**config.mk**
```make
export PLATFORM = asap7
export DESIGN_NAME = vreg_port_arbiter
export DESIGN_NICKNAME = d
export VERILOG_FILES = /design/src/rtl/vreg_port_arbiter.sv
export SDC_FILE = /design/constraint.sdc
export NUM_CORES = 1
export LEC_CHECK = 0
export ABC_AREA = 1
export BUFFER_PORTS_ARGS = -buffer_cell BUFx4_ASAP7_75t_R
export CAP_MARGIN = 5
export CORE_MARGIN = 1
export CORE_UTILIZATION = 50
export CORNER = TC
export DETAILED_ROUTE_END_ITERATION = 8
export PLACE_DENSITY = 0.95
export SLEW_MARGIN = 0
export SYNTH_ARGS = -nofsm -noshare
export SYNTH_HDL_FRONTEND = slang
export SYNTH_SLANG_ARGS = --single-unit
```
**constraint.sdc**
```tcl
# times in ps, capacitances in fF
create_clock -name clk -period 550 [get_ports clk]
set_clock_uncertainty 10 [all_clocks]
set_input_delay 82.5 -clock clk [delete_from_list [all_inputs] [get_ports clk]]
set_output_delay 82.5 -clock clk [all_outputs]
set_load 5 [all_outputs]
```
**src/rtl/vreg_port_arbiter.sv**
```systemverilog
// Round-robin arbiter sharing one vector-register-file port among NUM_REQ requesters.
// Accepted requests pass through a single output register; an in-order tag FIFO routes
// each read response back to the requester that issued the read.
module vreg_port_arbiter #(
    parameter int unsigned NUM_REQ           = 4,
    parameter int unsigned NUM_OF_VECTOR_REG = 32,
    parameter int unsigned VECTOR_REG_WIDTH  = 64,
    parameter int unsigned ADDR_FIELD_WIDTH  = 4,
    parameter int unsigned DATA_W            = VECTOR_REG_WIDTH,
    parameter int unsigned REG_W             = $clog2(NUM_OF_VECTOR_REG),
    parameter int unsigned ADDR_W            = ADDR_FIELD_WIDTH,
    parameter int unsigned MAX_OUTSTANDING   = 4
) (
    input  logic                           clk,
    input  logic                           reset,
    input  logic [NUM_REQ-1:0]             req_vld,
    input  logic [NUM_REQ-1:0]             req_wr,
    input  logic [NUM_REQ-1:0][REG_W-1:0]  req_reg,
    input  logic [NUM_REQ-1:0][ADDR_W-1:0] req_addr,
    input  logic [NUM_REQ-1:0][DATA_W-1:0] req_wdata,
    output logic [NUM_REQ-1:0]             req_grant,
    output logic [NUM_REQ-1:0]             rsp_vld,
    output logic [DATA_W-1:0]              rsp_data,
    output logic                           rf_req_vld,
    output logic                           rf_req_wr,
    output logic [REG_W-1:0]               rf_req_reg,
    output logic [ADDR_W-1:0]              rf_req_addr,
    output logic [DATA_W-1:0]              rf_req_wdata,
    input  logic                           rf_busy,
    input  logic                           rf_rsp_vld,
    input  logic [DATA_W-1:0]              rf_rsp_data,
    output logic                           err_unexpected_rsp
);

    localparam int unsigned TAG_W = (NUM_REQ > 1) ? $clog2(NUM_REQ) : 1;
    localparam int unsigned PTR_W = (MAX_OUTSTANDING > 1) ? $clog2(MAX_OUTSTANDING) : 1;
    localparam int unsigned CNT_W = $clog2(MAX_OUTSTANDING + 1);

    logic                                   oreg_vld_q, oreg_vld_d;
    logic                                   oreg_wr_q, oreg_wr_d;
    logic [REG_W-1:0]                       oreg_reg_q, oreg_reg_d;
    logic [ADDR_W-1:0]                      oreg_addr_q, oreg_addr_d;
    logic [DATA_W-1:0]                      oreg_wdata_q, oreg_wdata_d;
    logic [TAG_W-1:0]                       rr_ptr_q, rr_ptr_d;
    logic [CNT_W-1:0]                       outstanding_q, outstanding_d;
    logic [MAX_OUTSTANDING-1:0][TAG_W-1:0]  tag_mem_q, tag_mem_d;
    logic [PTR_W-1:0]                       wr_ptr_q, wr_ptr_d;
    logic [PTR_W-1:0]                       rd_ptr_q, rd_ptr_d;
    logic [NUM_REQ-1:0]                     rsp_vld_q, rsp_vld_d;
    logic [DATA_W-1:0]                      rsp_data_q, rsp_data_d;
    logic                                   err_q, err_d;

    logic                                   grant_en;
    logic                                   pop;
    logic                                   push;
    logic                                   rd_ok;
    logic [NUM_REQ-1:0]                     eligible;
    logic                                   grant_any;
    logic [TAG_W-1:0]                       grant_idx;
    logic [NUM_REQ-1:0]                     grant;

    // Round-robin search from rr_ptr over eligible requesters; one grant at most.
    always_comb begin
        int unsigned idx;
        idx       = 0;
        grant_en  = !oreg_vld_q || !rf_busy;
        pop       = rf_rsp_vld && (outstanding_q != '0);
        // A response popping this cycle frees a slot for a read granted in the same cycle.
        rd_ok     = (outstanding_q < CNT_W'(MAX_OUTSTANDING)) || pop;
        eligible  = req_vld & (req_wr | {NUM_REQ{rd_ok}});
        grant_any = 1'b0;
        grant_idx = '0;
        grant     = '0;
        for (int k = 0; k < int'(NUM_REQ); k++) begin
            idx = (int'(rr_ptr_q) + k) % NUM_REQ;
            if (grant_en && !grant_any && eligible[idx]) begin
                grant_any = 1'b1;
                grant_idx = TAG_W'(idx);
            end
        end
        if (grant_any) begin
            grant[grant_idx] = 1'b1;
        end
        // Held in reset the block presents no grants.
        req_grant = grant & {NUM_REQ{reset}};
        push      = grant_any && !req_wr[grant_idx];
    end

    // Next state of the output register and round-robin pointer.
    always_comb begin
        oreg_vld_d   = oreg_vld_q;
        oreg_wr_d    = oreg_wr_q;
        oreg_reg_d   = oreg_reg_q;
        oreg_addr_d  = oreg_addr_q;
        oreg_wdata_d = oreg_wdata_q;
        rr_ptr_d     = rr_ptr_q;
        if (grant_any) begin
            oreg_vld_d   = 1'b1;
            oreg_wr_d    = req_wr[grant_idx];
            oreg_reg_d   = req_reg[grant_idx];
            oreg_addr_d  = req_addr[grant_idx];
            oreg_wdata_d = req_wdata[grant_idx];
            rr_ptr_d     = TAG_W'((int'(grant_idx) + 1) % NUM_REQ);
        end else if (oreg_vld_q && !rf_busy) begin
            oreg_vld_d = 1'b0;
        end
    end

    // Tag FIFO, outstanding count and response routing.
    always_comb begin
        tag_mem_d     = tag_mem_q;
        wr_ptr_d      = wr_ptr_q;
        rd_ptr_d      = rd_ptr_q;
        outstanding_d = outstanding_q;
        rsp_vld_d     = '0;
        rsp_data_d    = rsp_data_q;
        err_d         = err_q | (rf_rsp_vld && (outstanding_q == '0));
        if (push) begin
            tag_mem_d[wr_ptr_q] = grant_idx;
            wr_ptr_d            = wr_ptr_q + 1'b1;
        end
        if (pop) begin
            rsp_vld_d[tag_mem_q[rd_ptr_q]] = 1'b1;
            rsp_data_d                     = rf_rsp_data;
            rd_ptr_d                       = rd_ptr_q + 1'b1;
        end
        unique case ({push, pop})
            2'b10:   outstanding_d = outstanding_q + 1'b1;
            2'b01:   outstanding_d = outstanding_q - 1'b1;
            default: outstanding_d = outstanding_q;
        endcase
    end

    // State registers with asynchronous active-low reset.
    always_ff @(posedge clk or negedge reset) begin
        if (!reset) begin
            oreg_vld_q    <= 1'b0;
            oreg_wr_q     <= 1'b0;
            oreg_reg_q    <= '0;
            oreg_addr_q   <= '0;
            oreg_wdata_q  <= '0;
            rr_ptr_q      <= '0;
            outstanding_q <= '0;
            tag_mem_q     <= '0;
            wr_ptr_q      <= '0;
            rd_ptr_q      <= '0;
            rsp_vld_q     <= '0;
            rsp_data_q    <= '0;
            err_q         <= 1'b0;
        end else begin
            oreg_vld_q    <= oreg_vld_d;
            oreg_wr_q     <= oreg_wr_d;
            oreg_reg_q    <= oreg_reg_d;
            oreg_addr_q   <= oreg_addr_d;
            oreg_wdata_q  <= oreg_wdata_d;
            rr_ptr_q      <= rr_ptr_d;
            outstanding_q <= outstanding_d;
            tag_mem_q     <= tag_mem_d;
            wr_ptr_q      <= wr_ptr_d;
            rd_ptr_q      <= rd_ptr_d;
            rsp_vld_q     <= rsp_vld_d;
            rsp_data_q    <= rsp_data_d;
            err_q         <= err_d;
        end
    end

    assign rf_req_vld         = oreg_vld_q;
    assign rf_req_wr          = oreg_wr_q;
    assign rf_req_reg         = oreg_reg_q;
    assign rf_req_addr        = oreg_addr_q;
    assign rf_req_wdata       = oreg_wdata_q;
    assign rsp_vld            = rsp_vld_q;
    assign rsp_data           = rsp_data_q;
    assign err_unexpected_rsp = err_q;

endmodule

```
==> results of run 1 <==
-- timing repair --
item,CTS,global route
pin swaps,6,12
endpoints found under the setup margin,4,4
gates resized for setup,0,10
gates cloned,0,0
setup buffers,12,17
-- placed cells by master, fill, tap and decap left out, drive strengths merged --
cell       synthesis  final
AND3              78     78
DFFASRHQN        161    161
BUF               80    586
OAI22              1      1
OA211              1      1
OA22              74     74
NOR2              20     20
AOI21             50     50
CKINVDC            0      5
AND2               3      3
NOR3               5      5
OAI21             91     91
NAND2             31     31
XOR2               5      5
TIEHI              1    161
INV              254    263
OA21             147    147
AO21             119    119
NAND3             12     12
-- final timing paths --
| kind | from | endpoint | slack, ps | cells after the start |
|---|---|---|---|---|
| hold reg to reg | err_unexpected_rsp | err_unexpected_rsp | 45 | 1 |
| setup / recovery | outstanding_q[2] | req_grant[2] | 8 | 12 |
| hold / removal | reset | rsp_data[18] | 3 | 1 |
| setup reg to reg | outstanding_q[2] | rf_req_wdata[13] | 13 | 13 |
| min in group clk | rf_rsp_data[61] | rsp_data[61] | 28 | 3 |
| max in group asynchronous | reset | rsp_data[49] | 353 | 2 |
-- kinds of logic after synthesis --
group,share of synthesized area
AO/OA/AOI/OAI,0.359
XOR/XNOR,0.00544
buffers and inverters,0.120
flip-flops,0.414
other,0.000297
AND/OR/NAND/NOR,0.102
-- stage by stage --
step,std cells,util,hold slack (ps),instance area (sq um)
6_report,1939,0.742,3.22,216
5_1_grt,1939,0.742,1.73,216
4_1_cts,1922,0.735,4.98,214
3_5_place_dp,1878,0.710,46.4,207
3_3_place_gp,1878,0.710,45.4,207
2_1_floorplan,1293,-,43.6,154
-- cell type report --
class,count,share of cell area
clock buffers,18,0.0164
clock inverters,14,0.0115
inverters,254,0.0524
multi-input cells,637,0.320
flip-flops and latches,161,0.282
well taps,126,0.0170
tie cells,161,0.0326
repair buffers,568,0.268
-- layer usage --
metal / GRT usage / routed length (microns) / share of wire / up-vias
M1: - / - / - / 4900
M2: 0.288 / 1240 / 0.26 / 6859
M3: 0.299 / 2160 / 0.45 / 1447
M4: 0.116 / 1050 / 0.22 / 296
M5: 0.0681 / 321 / 0.067 / 8
M6: 0 / 1 / 0.00021 / 0
M7: 0 / 0 / 0 / -
==> metrics.yaml, run 1 <==
status: "finished with violations"
failed_checks: "slew limit"
tns_ps: 0
portBuffers: 515
die_w_microns: 19.2
ctsRootBufferMaster: "BUFx4"
fmax_mhz: 1840
cts_tree: "done"
netlist_top_cells_area: "DFFASRHQNx1 41%, OA21x2 10%, INVx1 7.3%"
crit_buf_inv: 3
grt_pass1_wl_mm: 7.04
dieArea_sq_um: 367
nNetsFinal: 2168
grt_pass1_vias: 12900
synth_top_cell_by_area: "DFFASRHQNx1"
ys_seq_area_frac: 0.414
synth_most_common_cell: "INVx1"
cts_hold_buffers: 0
drt_iter0_drc: 356
cp_top_family: "compound AO/OA/AOI/OAI gates"
yosysTopAreaCellShare: 0.414
required_ps: 458
fin_ws_ps: 7.99
rsz0062_at_grt: "yes"
worstPathMaxFanout: 4
layout_min_cycle_time_ps: 542
clk_pin_slew_ps: 17
coreArea_sq_um: 291
ant_nets: 0
multi_input_comb_area_sq_um: 69.1
place.gp.congestion: 0.611
cp-end-kind: "primary output"
cap_violations: 0
seq_area_sq_um: 61.0
fp.dieH_microns: 19.2
crit_chain: "NOR2x2, AOI21x1, NAND2x1, AOI21x1, OAI21x1, INVx2, AOI21x1, AOI21x1, NOR2x2, BUFx3, AND3x1, BUFx6f"
finalCritPeriodShare: 0.985
grt_use_total: 0.155
post-route-drc-count: 0
clock_latency_ps: 85
synth_commonest_cells: "247 x INVx1, 161 x DFFASRHQNx1, 147 x OA21x2, 119 x AO21x1, 91 x OAI21x1"
hold_viol_final: 0
cp-start-kind: "flip-flop"
drt-pass1-iter-count: 4
cp_slowest_cell: "DFFASRHQNx1"
syn_inst: 1133
rows: 63
vias: 13500
drive_gt1_frac: 0.471
htree_levels: 4
grt_max_degree: 92
ios: 516
routed_wl_mm: 4.78
start_util: 0.506
globalRouteOverflowTotal: 0
hold_class: "input port to async pin"
dp_worst_setup_slack_ps: -4.11
yosysUniqueCellTypes: 28
drt-wirelength-per-cell_microns: 2.46
clkSinkCount: 161
ys_async_sr_fraction: 1.00
postSynthAreaPerCell_sq_um: 0.130
slew_headroom: -0.0171
cts_buffers: 17
setup_violations: 0
synth_warnings: 1
maxSlewViolCount: 21
yosys_register_bits: 161
area_delta_synth_final_pct: 46.6
worstMarginPinSlew_ps: 325
worst_path_most_repeated_cell: "AOI21x1"
num-fill-cells: 1265
synthFlopType: "DFFASRHQNx1"
critPathKind: "flip-flop to primary output"
dp_hpwl_mm: 3.79
synth_area_sq_um: 147
arrival_ps: 450
diodes: 0
post_drt_via_cell_ratio: 6.97
max_stage_delay_ps: 71
cts_buffer_depth: 2
Power of run 1 is left out: the tool's default activity adds up to more than one toggle a clock period on the data nets, which glitch-free logic cannot reach.
==> inputs of run 2 (changes only) <==
--- a/config.mk
+++ b/config.mk
@@ -5,7 +5,7 @@
 export SDC_FILE = /design/constraint.sdc
 export NUM_CORES = 1
 export LEC_CHECK = 0
-export ABC_AREA = 1
+export ABC_AREA = 0
 export BUFFER_PORTS_ARGS = -buffer_cell BUFx4_ASAP7_75t_R
 export CAP_MARGIN = 5
 export CORE_MARGIN = 1
==> metrics.yaml, run 2 <==
nNetsFinal: 2194
num-fill-cells: 1348
vias: 13600
dp_hpwl_mm: 3.61
grt_pass1_wl_mm: 6.83
final_cell_mix: "513 x BUFx4, 264 x AO21x1, 236 x AND2x2"
hold_class: "input port to async pin"
stdcell_count: 1964
yosysUniqueCellTypes: 37
start_util: 0.508
cp-end-kind: "primary output"
clkSinkCount: 161
maxSlewViolCount: 0
synthFlopType: "DFFASRHQNx1"
globalRouteOverflowTotal: 0
drt-pass1-iter-count: 4
grt_pass1_vias: 12700
rows: 63
critPathKind: "flip-flop to primary output"
synth_comb_area_leader: "compound AO/OA/AOI/OAI gates"
yosysTopAreaCellShare: 0.412
final_area_sq_um: 214
dr_wl_m4_microns: 947
worstPathMaxFanout: 6
grt_max_degree: 117
synth_area_sq_um: 148
synth-xor-area-share: 0.00983
htree_levels: 4
netlist_top_cells_area: "DFFASRHQNx1 41%, AO21x1 16%, AND2x2 14%"
drt_iter0_drc: 476
final_util: 0.733
reg2reg_depth: 11
ys_async_sr_fraction: 1.00
synth_simple_gate_area_frac: 0.217
r2r_end: "rf_req_wdata[38]"
slew_headroom: 0.268
required_ps: 458
placed_cells: 1913
clock_latency_ps: 86
ys_seq_area_frac: 0.412
synth_commonest_cells: "264 x AO21x1, 236 x AND2x2, 161 x DFFASRHQNx1, 160 x INVx1, 82 x OA211x2"
fmax_mhz: 1840
yosys_register_bits: 161
portBuffers: 515
drt-wirelength-per-cell_microns: 2.36
coreArea_sq_um: 292
ios: 516
postSynthAreaPerCell_sq_um: 0.125
synthAdderAreaFrac: 0
arrival_ps: 452
syn_inst: 1184
synth_warnings: 1
rr_startpoint: "rr_ptr_q[0]"
worstMarginPinSlew_ps: 234
m3_length_mm: 2.10
ant_nets: 0
place.gp.congestion: 0.622
synth_most_common_cell: "AO21x1"
routed_wl_mm: 4.64
fp.dieH_microns: 19.2
diodes: 0
drive_gt1_frac: 0.542
status: "finished, final reports clean"
synth_top_cell_by_area: "DFFASRHQNx1"
die_w_microns: 19.2
tns_ps: 0
reg2reg_setup_slack_ps: 9
grt_use_total: 0.149
clk_pin_slew_ps: 17
grt.busiest_layer: "M2"
post-route-drc-count: 0
placed_area_sq_um: 207
ctsRootBufferMaster: "BUFx4"
post_drt_via_cell_ratio: 6.95
dieArea_sq_um: 369
cts_tree: "done"
hold_viol_final: 0
grt_use_m2: 0.302
final_common_cell: "BUFx4"
area_delta_synth_final_pct: 44.5
cts_buffers: 17
rsz0062_at_grt: "yes"
synth_compound_area_frac: 0.266
setup_violations: 0
m4_usage: 0.0887
cts_buffer_depth: 2
cap_violations: 0
cp-start-kind: "flip-flop"
grtUsagem3: 0.288
finalCritPeriodShare: 0.990
layout_min_cycle_time_ps: 545
m2_length_mm: 1.27
[run 2: routing by layer]
| metal | vias up | share of wire |
|---|---|---|
| M6 | 0 | 0 |
| M4 | 278 | 0.20 |
| M7 | - | 0 |
| M3 | 1463 | 0.45 |
| M2 | 6895 | 0.27 |
| M1 | 5005 | - |
| M5 | 2 | 0.071 |
[run 2: final cells by class]
type / instances / area [sq um] / share of cell area
flip-flops and latches: 161 / 61.0 / 0.285
multi-input cells: 773 / 73.1 / 0.341
well taps: 126 / 3.67 / 0.0172
inverters: 160 / 7.00 / 0.0327
repair buffers: 552 / 57.0 / 0.266
clock inverters: 12 / 1.62 / 0.00756
clock buffers: 19 / 3.75 / 0.0175
tie cells: 161 / 7.04 / 0.0329
[run 2: cell families after synthesis]
kind of cell / after synthesis
compound gates: 399
simple gates: 365
buf+inv: 249
flops: 161
xor+xnor: 9
other cells: 1
[run 2: worst max-delay path by stage]
| stage | start | endpoint | slack [ps] |
|---|---|---|---|
| 6_report | rr_ptr_q[0] | req_grant[0] | 5 |
| 2_1_floorplan | rf_rsp_vld | req_grant[2] | 50 |
| 4_1_cts | rr_ptr_q[0] | req_grant[2] | -4 |
| 3_5_place_dp | rf_rsp_vld | tag_mem_q[7] | 23 |
| 5_1_grt | rr_ptr_q[0] | req_grant[0] | -9 |
| 3_3_place_gp | rf_rsp_vld | tag_mem_q[7] | 36 |
[run 2: repair_timing]
action                     in CTS  in global routing
hold endpoints to repair        0                  0
setup buffers                   9                 10
resized for setup               4                  7
cloned                          0                  1
pin swaps                       2                  6
hold buffers                    0                  0
setup endpoints to repair       4                  2
[run 2: metrics by stage]
| step | worst slack [ps] | hold slack [ps] |
|---|---|---|
| 3_5_place_dp | 23.4 | 57.6 |
| 2_1_floorplan | 50.1 | 51.3 |
| 5_1_grt | -8.92 | 4.53 |
| 4_1_cts | -3.96 | 9.35 |
| 6_report | 5.45 | 9.06 |
| 3_3_place_gp | 36.3 | 57.4 |
[run 2: worst max-delay path, stage by stage (launching register included)]
cell	delay (ps)
DFFASRHQNx1	78
BUFx3	31
AND2x2	23
AO22x1	33
AO22x1	42
OR5x1	57
BUFx3	24
OAI21x1	13
AND4x1	41
BUFx6f	24
Power of run 2 is left out for the same reason.
==> inputs of run 3 (changes only) <==
==> constraint.sdc (replaced) <==
# times in ps, capacitances in fF
create_clock -name clk -period 540 [get_ports clk]
set_clock_uncertainty 10 [all_clocks]
set_input_delay 27 -clock clk [delete_from_list [all_inputs] [get_ports clk]]
set_output_delay 27 -clock clk [all_outputs]
set_load 5 [all_outputs]
==> metrics.yaml, run 3 (synthesis results as in run 2) <==
required_ps: 503
tns_ps: 0
r2r_end: "rf_req_wdata[9]"
maxSlewViolCount: 0
grt_use_total: 0.169
reg2reg_depth: 11
coreArea_sq_um: 292
arrival_ps: 497
globalRouteOverflowTotal: 0
area_delta_synth_final_pct: 52.2
drive_gt1_frac: 0.581
clkSinkCount: 161
slew_headroom: 0.219
worstPathMaxFanout: 95
crit_path_end: "req_grant[1]"
ant_nets: 0
grt_max_degree: 96
final_common_cell: "BUFx4"
post-route-drc-count: 0
rr_startpoint: "outstanding_q[2]"
cp_slowest_cell: "DFFASRHQNx1"
drt-wirelength-per-cell_microns: 2.50
max_stage_delay_ps: 61
portBuffers: 515
clock_latency_ps: 86
drt_iter0_drc: 410
hold_class: "input port to async pin"
hold_viol_final: 0
rsz0062_at_grt: "no"
vias: 15000
grt_pass1_vias: 14100
nNetsFinal: 2358
drt-pass1-iter-count: 4
place.gp.congestion: 0.609
routed_wl_mm: 5.31
post_drt_via_cell_ratio: 7.06
cts_buffer_depth: 2
final_util: 0.773
reg2reg_setup_slack_ps: 39
rows: 63
finalCritPeriodShare: 0.989
start_util: 0.508
m3_length_mm: 2.48
fp.dieH_microns: 19.2
cp-start-kind: "flip-flop"
status: "finished, final reports clean"
cap_violations: 0
layout_min_cycle_time_ps: 534
worst_path_most_repeated_cell: "AO22x2"
cp-startpoint: "outstanding_q[2]"
fmax_mhz: 1870
crit_chain: "BUFx6f, OR4x1, OA211x2, AO22x2, AO21x2, AO22x2, BUFx10, AND3x1, BUFx4"
cts_buffers: 17
dp_hpwl_mm: 3.60
cts_tree: "done"
cp-end-kind: "primary output"
m2_length_mm: 1.43
dieArea_sq_um: 369
final_cell_mix: "517 x BUFx4, 264 x AO21x1, 236 x AND2x2"
worstMarginPinSlew_ps: 250
grt_pass1_wl_mm: 7.73
clk_pin_slew_ps: 17
diodes: 0
whs_ps: 0.474
htree_levels: 4
critPathKind: "flip-flop to primary output"
setup_violations: 0
ctsRootBufferMaster: "BUFx4"
dr_wl_m4_mm: 1.04
die_w_microns: 19.2
ios: 516
==> run 3: what timing repair did <==
action,CTS,global route
cloned,0,1
setup buffers,1,1
hold buffers,181,2
gates resized for setup,0,5
setup endpoints to repair,1,2
pin swaps,0,1
endpoints found under the hold margin,160,2
==> run 3: layout make-up <==
type	instances	area [sq um]
Clock buffer	18	3.54
Tie cell	161	7.04
Inverter	160	7.01
Clock inverter	13	1.91
Fill cell	1160	66.4
Sequential cell	161	61.0
Multi-Input combinational cell	773	73.1
Timing Repair Buffer	716	68.4
Tap cell	126	3.67
==> run 3: per-layer routing <==
metal / vias up / part of all wire / track usage
M6: 0 / 0 / 0
M2: 7740 / 0.27 / 0.335
M7: - / 0 / 0
M4: 312 / 0.20 / 0.100
M1: 5332 / - / -
M5: 6 / 0.067 / 0.0683
M3: 1643 / 0.47 / 0.332
==> run 3: how the worst min path moves through the flow <==
stage	endpoint	slack, ps	cells after the start
2_1_floorplan	err_unexpected_rsp	-4	0
6_report	outstanding_q[2]	0.5	4
5_1_grt	rf_req_wdata[59]	-0.4	4
4_1_cts	rf_req_addr[0]	1	4
3_5_place_dp	rsp_data[42]	40	1
3_3_place_gp	rsp_data[0]	40	1
==> run 3: worst max-delay path, delay by kind of cell (launching register included) <==
family,cells,cell delay (ps)
compound gates,4,150
buf+inv,3,89
simple gates,2,72
flops,1,61
==> run 3: stage by stage <==
step	instances	worst slack, ps	cell area (sq um)
floorplan	1344	82.4	155
global placement	1911	66.9	206
detailed placement	1911	62.3	206
CTS	2124	5.13	225
global route	2128	10.5	226
finish	2128	5.70	226
Power of run 3 is left out for the same reason.
